$ cat src/rtl/clock_pkg.sv
// Shared constants and types for the digital clock: digit indices, BCD digit
// limits and the packed HH:MM:SS payload.
package clock_pkg;

    localparam int unsigned DIGIT_W    = 4;
    localparam int unsigned SEL_W      = 3;
    localparam int unsigned NUM_DIGITS = 6;
    localparam int unsigned TIME_W     = DIGIT_W * NUM_DIGITS;

    // Digit indices as produced by the select FSM (6 and 7 are unused codes)
    localparam logic [SEL_W-1:0] DIG_H10 = 3'd0;
    localparam logic [SEL_W-1:0] DIG_H1  = 3'd1;
    localparam logic [SEL_W-1:0] DIG_M10 = 3'd2;
    localparam logic [SEL_W-1:0] DIG_M1  = 3'd3;
    localparam logic [SEL_W-1:0] DIG_S10 = 3'd4;
    localparam logic [SEL_W-1:0] DIG_S1  = 3'd5;

    // Largest legal value of each digit class
    localparam logic [DIGIT_W-1:0] LIM_UNITS = 4'd9;
    localparam logic [DIGIT_W-1:0] LIM_TENS  = 4'd5;
    localparam logic [DIGIT_W-1:0] LIM_H10   = 4'd2;
    localparam logic [DIGIT_W-1:0] LIM_H1_HI = 4'd3;

    // Six BCD digits, most significant (h10) first
    typedef struct packed {
        logic [DIGIT_W-1:0] h10;
        logic [DIGIT_W-1:0] h1;
        logic [DIGIT_W-1:0] m10;
        logic [DIGIT_W-1:0] m1;
        logic [DIGIT_W-1:0] s10;
        logic [DIGIT_W-1:0] s1;
    } bcd_time_t;

    localparam bcd_time_t TIME_ZERO = '0;
    localparam bcd_time_t DAY_END   = '{h10: 4'd2, h1: 4'd3, m10: 4'd5,
                                        m1: 4'd9, s10: 4'd5, s1: 4'd9};

    // Increment one BCD digit, wrapping to 0 once it has reached lim
    function automatic logic [DIGIT_W-1:0] bcd_wrap_inc(
        input logic [DIGIT_W-1:0] d,
        input logic [DIGIT_W-1:0] lim
    );
        return (d >= lim) ? '0 : d + DIGIT_W'(1);
    endfunction

endpackage

$ cat src/rtl/time_keeper_if.sv
// Control/display bundle between the select FSM, time_keeper and the display mux.
interface time_keeper_if;

    logic                               set;
    logic [clock_pkg::SEL_W-1:0]        sel;
    logic                               up;
    logic [clock_pkg::TIME_W-1:0]       digits;
    logic                               sec_tick;
    logic                               day_wrap;

    modport master (
        output set, sel, up,
        input  digits, sec_tick, day_wrap
    );

    modport slave (
        input  set, sel, up,
        output digits, sec_tick, day_wrap
    );

endinterface

$ cat src/rtl/time_keeper_tick_gen.sv
// One-second prescaler: counts 0..TICK_DIV-1, held at 0 while hold is high,
// and flags the terminal count for exactly one cycle.
module tick_gen #(
    parameter int unsigned TICK_DIV = 50_000_000
) (
    input  logic clk,
    input  logic reset,
    input  logic hold,
    output logic tc_c
);

    localparam int unsigned CNT_W = (TICK_DIV > 1) ? $clog2(TICK_DIV) : 1;
    localparam logic [CNT_W-1:0] TERM = CNT_W'(TICK_DIV - 1);

    logic [CNT_W-1:0] cnt;

    // Prescaler count; hold restarts it so the next second is a full period
    always_ff @(posedge clk or posedge reset) begin
        if (reset) begin
            cnt <= '0;
        end else if (hold || (cnt == TERM)) begin
            cnt <= '0;
        end else begin
            cnt <= cnt + CNT_W'(1);
        end
    end

    // Terminal count is suppressed while held, so set wins over a coincident tick
    assign tc_c = !hold && (cnt == TERM);

endmodule

$ cat src/rtl/time_keeper.sv
// Running HH:MM:SS time as six BCD digits: one-second advance with carry in run
// mode, per-digit wrapping edits in set mode.
module time_keeper
    import clock_pkg::*;
#(
    parameter int unsigned TICK_DIV = 50_000_000
) (
    input  logic          clk,
    input  logic          reset,
    time_keeper_if.slave  bus
);

    bcd_time_t          cur;
    bcd_time_t          nxt_c;
    bcd_time_t          adv_c;
    bcd_time_t          edt_c;
    logic               tick_c;
    logic [DIGIT_W-1:0] h1_lim_c;
    logic               cy_s10_c;
    logic               cy_m1_c;
    logic               cy_m10_c;
    logic               cy_h1_c;
    logic               cy_h10_c;
    logic               sec_tick_q;
    logic               day_wrap_q;

    tick_gen #(
        .TICK_DIV (TICK_DIV)
    ) u_tick_gen (
        .clk   (clk),
        .reset (reset),
        .hold  (bus.set),
        .tc_c  (tick_c)
    );

    // h1 tops out at 3 in the twenties, otherwise at 9
    assign h1_lim_c = (cur.h10 >= LIM_H10) ? LIM_H1_HI : LIM_UNITS;

    // One-second advance: ripple carry through the six digits
    always_comb begin
        adv_c    = cur;
        cy_s10_c = (cur.s1 >= LIM_UNITS);
        cy_m1_c  = cy_s10_c && (cur.s10 >= LIM_TENS);
        cy_m10_c = cy_m1_c  && (cur.m1  >= LIM_UNITS);
        cy_h1_c  = cy_m10_c && (cur.m10 >= LIM_TENS);
        cy_h10_c = cy_h1_c  && (cur.h1  >= h1_lim_c);

        adv_c.s1 = bcd_wrap_inc(cur.s1, LIM_UNITS);
        if (cy_s10_c) adv_c.s10 = bcd_wrap_inc(cur.s10, LIM_TENS);
        if (cy_m1_c)  adv_c.m1  = bcd_wrap_inc(cur.m1,  LIM_UNITS);
        if (cy_m10_c) adv_c.m10 = bcd_wrap_inc(cur.m10, LIM_TENS);
        if (cy_h1_c)  adv_c.h1  = bcd_wrap_inc(cur.h1,  h1_lim_c);
        if (cy_h10_c) adv_c.h10 = bcd_wrap_inc(cur.h10, LIM_H10);
    end

    // Single-digit edit, no carry; entering the twenties clamps h1 to 3
    always_comb begin
        edt_c = cur;
        case (bus.sel)
            DIG_H10: begin
                edt_c.h10 = bcd_wrap_inc(cur.h10, LIM_H10);
                if ((edt_c.h10 == LIM_H10) && (cur.h1 > LIM_H1_HI)) begin
                    edt_c.h1 = LIM_H1_HI;
                end
            end
            DIG_H1:  edt_c.h1  = bcd_wrap_inc(cur.h1,  h1_lim_c);
            DIG_M10: edt_c.m10 = bcd_wrap_inc(cur.m10, LIM_TENS);
            DIG_M1:  edt_c.m1  = bcd_wrap_inc(cur.m1,  LIM_UNITS);
            DIG_S10: edt_c.s10 = bcd_wrap_inc(cur.s10, LIM_TENS);
            DIG_S1:  edt_c.s1  = bcd_wrap_inc(cur.s1,  LIM_UNITS);
            default: edt_c = cur;
        endcase
    end

    // Mode select: edits only in set mode, seconds only in run mode
    always_comb begin
        nxt_c = cur;
        if (bus.set) begin
            if (bus.up) nxt_c = edt_c;
        end else if (tick_c) begin
            nxt_c = adv_c;
        end
    end

    // Time register and one-cycle event pulses aligned with the new value
    always_ff @(posedge clk or posedge reset) begin
        if (reset) begin
            cur        <= TIME_ZERO;
            sec_tick_q <= 1'b0;
            day_wrap_q <= 1'b0;
        end else begin
            cur        <= nxt_c;
            sec_tick_q <= tick_c;
            day_wrap_q <= tick_c && (cur == DAY_END);
        end
    end

    assign bus.digits   = cur;
    assign bus.sec_tick = sec_tick_q;
    assign bus.day_wrap = day_wrap_q;

endmodule

$ cat src/flat_wrapper.sv
// flat-port wrapper written by rule: the top's interface ports become plain ports
module time_keeper_flat import clock_pkg::*;
#(
    parameter int unsigned TICK_DIV = 50_000_000
)
  (clk, reset, bus_set, bus_sel, bus_up, bus_digits, bus_sec_tick, bus_day_wrap);
  time_keeper_if bus_i ();
  input  logic clk;
  input  logic reset;
  input wire logic [$bits(bus_i.set)-1:0] bus_set;
  input wire logic [$bits(bus_i.sel)-1:0] bus_sel;
  input wire logic [$bits(bus_i.up)-1:0] bus_up;
  output wire logic [$bits(bus_i.digits)-1:0] bus_digits;
  output wire logic [$bits(bus_i.sec_tick)-1:0] bus_sec_tick;
  output wire logic [$bits(bus_i.day_wrap)-1:0] bus_day_wrap;
  assign bus_i.set = bus_set;
  assign bus_i.sel = bus_sel;
  assign bus_i.up = bus_up;
  assign bus_digits = bus_i.digits;
  assign bus_sec_tick = bus_i.sec_tick;
  assign bus_day_wrap = bus_i.day_wrap;
  time_keeper #(.TICK_DIV(TICK_DIV)) u_core (.clk(clk), .reset(reset), .bus(bus_i));
endmodule
$ cat config.mk
export PLATFORM = asap7
export DESIGN_NAME = time_keeper_flat
export DESIGN_NICKNAME = d
export VERILOG_FILES = /design/src/rtl/clock_pkg.sv /design/src/rtl/time_keeper_if.sv /design/src/rtl/time_keeper_tick_gen.sv /design/src/rtl/time_keeper.sv /design/src/flat_wrapper.sv
export SDC_FILE = /design/constraint.sdc
export NUM_CORES = 1
export LEC_CHECK = 0
export BUFFER_PORTS_ARGS = -buffer_cell BUFx3_ASAP7_75t_R
export CAP_MARGIN = 20
export CORE_MARGIN = 1
export CORE_UTILIZATION = 63
export CORNER = BC
export DETAILED_ROUTE_END_ITERATION = 8
export PLACE_DENSITY = 0.86
export REMOVE_ABC_BUFFERS = 1
export SYNTH_ARGS = -nofsm -noshare
export SYNTH_HDL_FRONTEND = slang
export SYNTH_SLANG_ARGS = --single-unit
$ cat constraint.sdc
# times in ps, capacitances in fF
create_clock -name clk -period 460 [get_ports clk]
set_clock_uncertainty 5 [all_clocks]
set_input_delay 92 -clock clk [delete_from_list [all_inputs] [get_ports clk]]
set_output_delay 92 -clock clk [all_outputs]
set_load 10 [all_outputs]
==> impl_metrics.toml <==
[run_status]
status = "completed"

[power_and_ir_drop]
peakVddDrop_mv = 2.738
power_frac_comb_pct = 47.2
pwr-share-seq_pct = 37.6
p_sw_mw = 0.2568
netSwitchingFraction_pct = 51.08
power.total_mw = 0.5028
p_leak_nw = 22.46
p_clk_share_pct = 15.2
power_density_nw_per_um2 = 10780
p_int_mw = 0.2459

[cts]
cts_tree = "done"
cts_setup_buffers = 0
cts_htree_levels = 2
clkLatencyLatePin_ps = 44
cts_hold_buffers = 0
numCtsBuffers = 5
cts_resized = 0
cts_max_path_buffers = 2
cts.sinks = 48
path_clk_slew_ps = 36
root_buffer = "BUFx2"

[worst_setup_path]
slowest_stage = "DFFASRHQNx1"
cp.required_ps = 486
r2r_setup_slack_ps = 168
crit_path_end_kind = "flop"
cp-start-kind = "flop"
worstPathMaxFanout = 7
cpMostUsedCell = "OR4x2"
worstPathCellList = "OR5x2 > OR4x2 > OR4x2 > OR5x1 > XOR2x2 > AND2x4"
slowest_delay_ps = 60
crit_type = "reg2reg"
worstPathArrival_ps = 318

[yosys]
netlist_instances = 288
synth.area.top_cells = "DFFASRHQNx1 (45%), AND3x1 (7.0%), NAND2x1 (5.0%)"
yosysSeqAreaShare_pct = 45.22
synthArstFlopShare_pct = 100.0
yosysWarningCount = 1
yosysMostFrequentCell = "DFFASRHQNx1"
netlist.area_leader.share_pct = 45.22
avgSynthCellArea_um2 = 0.1397
synth_area_um2 = 40.24
yosysTopAreaCell = "DFFASRHQNx1"
ys_types = 32
synthFlopType = "DFFASRHQNx1"
yosys_register_bits = 48
synth_common_cells = "DFFASRHQNx1 (48), AND3x1 (32), INVx1 (32)"

[timing]
worst_slack_ps = 167.6
worst_pin_slew_ps = 110.4
slew_violations = 0
clock.fmax_mhz = 3420
fin_crit_ps = 292.4
relSlewSlack_pct = 65.50
fin_crit_sh_pct = 63.56
hold_viol_final = 0
rsz0062_at_grt = "no"
setup-violations-final = 0
timing.setup.tns_ps = 0

[cells_and_area]
fin_nets = 370
finalNonFillerCells = 422
fin_util_pct = 75.06
drive_gt1_share_pct = 23.35
area_growth_pct = 15.94
antenna_cells = 0
nFillCells = 333

[drt]
via_count = 2870
drc_errors = 0
firstDrtPassIters = 3
drt-total-wl_um = 699
wire_per_inst_um = 1.656
first_iter_violations = 65
viasPerCell = 6.801
drtAntennaViolNets = 0

[floorplan]
start_util_pct = 64.74
pin_count = 33
dieHeight_um = 9.992
std_cell_rows = 29
dieArea_um2 = 99.84
core_area_um2 = 62.15
die_x_um = 9.992

[place]
place.detailed.hpwl_um = 514.4
portBuffers = 28
dpl.cell_count = 414
gp_congestion = 0.5654
preCtsSetupSlack_ps = 140.0

[flow_run]
maxCapViolations = 0

[global_routing]
grt_pass1_wl_mm = 1.206
grt_start_max_net_pins = 49
grt_util_all_layers_pct = 9.181
first_global_vias = 2692
globalRouteOverflowTotal = 0

[worst_hold_path]
hold_path_class = "reg2reg"
## cell families after synthesis
family | after synthesis | synth area share, %
XOR/XNOR | 6 | 2.391
buffers and inverters | 44 | 5.761
flip-flops | 48 | 45.22
other | 2 | 0.2174
AO/OA/AOI/OAI | 57 | 15.62
AND/OR/NAND/NOR | 131 | 30.80
## power groups by stage
stage          clock network [mW]  registers, mW  logic [mW]
3_3_place_gp                    0          0.191       0.236
6_report                   0.0764          0.189       0.237
2_1_floorplan                   0          0.185       0.190
3_5_place_dp                    0          0.192       0.237
5_1_grt                    0.0812          0.192       0.246
4_1_cts                    0.0769          0.189       0.238
## layer usage
layer  share of wire, %  wire length [um]  GRT usage, %
M2                   39               270         22.46
M3                   50               348         17.94
M4                  9.0                63         2.177
M5                  2.4                17         2.228
M6                    0                 0             0
M7                    0                 0             0
## worst max-delay path, delay by kind of cell (launching register included)
kind,cells,cell delay (ps)
flip-flops,1,60
AND/OR/NAND/NOR,5,185
XOR/XNOR,1,27
## worst paths after layout
check / startpoint / to / cells past startpoint
hold reg to reg: u_core.bus.digits[14] / u_core.bus.digits[14] / 1
min in group asynchronous: reset / u_core.bus.sec_tick / 3
max in group asynchronous: reset / u_core.u_tick_gen.cnt[16] / 3
setup / recovery: u_core.u_tick_gen.cnt[0] / u_core.u_tick_gen.cnt[25] / 6
hold / removal: u_core.bus.digits[14] / u_core.bus.digits[14] / 1
setup reg to reg: u_core.u_tick_gen.cnt[0] / u_core.u_tick_gen.cnt[25] / 6
## through the flow
stage | hold WS, ps | cell area [um2]
global route | 46.19 | 46.66
global placement | 41.71 | 45.82
floorplan | 38.85 | 41.60
finish | 43.42 | 46.66
CTS | 43.66 | 46.66
detailed placement | 42.80 | 45.82
## layout by cell type, fill, tap and decap left out, types with 5 or more instances in the layout
master       Yosys  routed
OR2x2            9       9
OA21x2           5       5
OR2x4            5       5
OR4x1            6       6
NOR2x1           7       7
AOI21x1          9       9
OR3x1           15      15
AND2x2          11      11
INVx1           32      32
AO21x1          22      22
DFFASRHQNx1     48      48
BUFx3            2      29
XOR2x2           6       6
BUFx2            9       5
AND3x1          32      32
TIEHIx1          1      48
NAND2x1         23      23
OR5x1            9       9
OAI21x1         12      12
## registers in the layout, summed over array words and instances, names as in the netlist
register,count
u_core.u_tick_gen.cnt,26
u_core.bus.digits,20
u_core.bus.day_wrap,1
u_core.bus.sec_tick,1
## area by class of cell
class	instances	area, um2	share of cell area, %
tap	58	1.691	3.625
sequential	48	18.20	39.00
timing repair buffer	29	2.537	5.438
clock inverter	3	0.4666	1.000
tie	52	2.274	4.875
clock buffer	5	0.3645	0.7813
inverter	33	1.487	3.188
multi-input combinational	194	19.64	42.09
(Power assumes the default switching activity.)
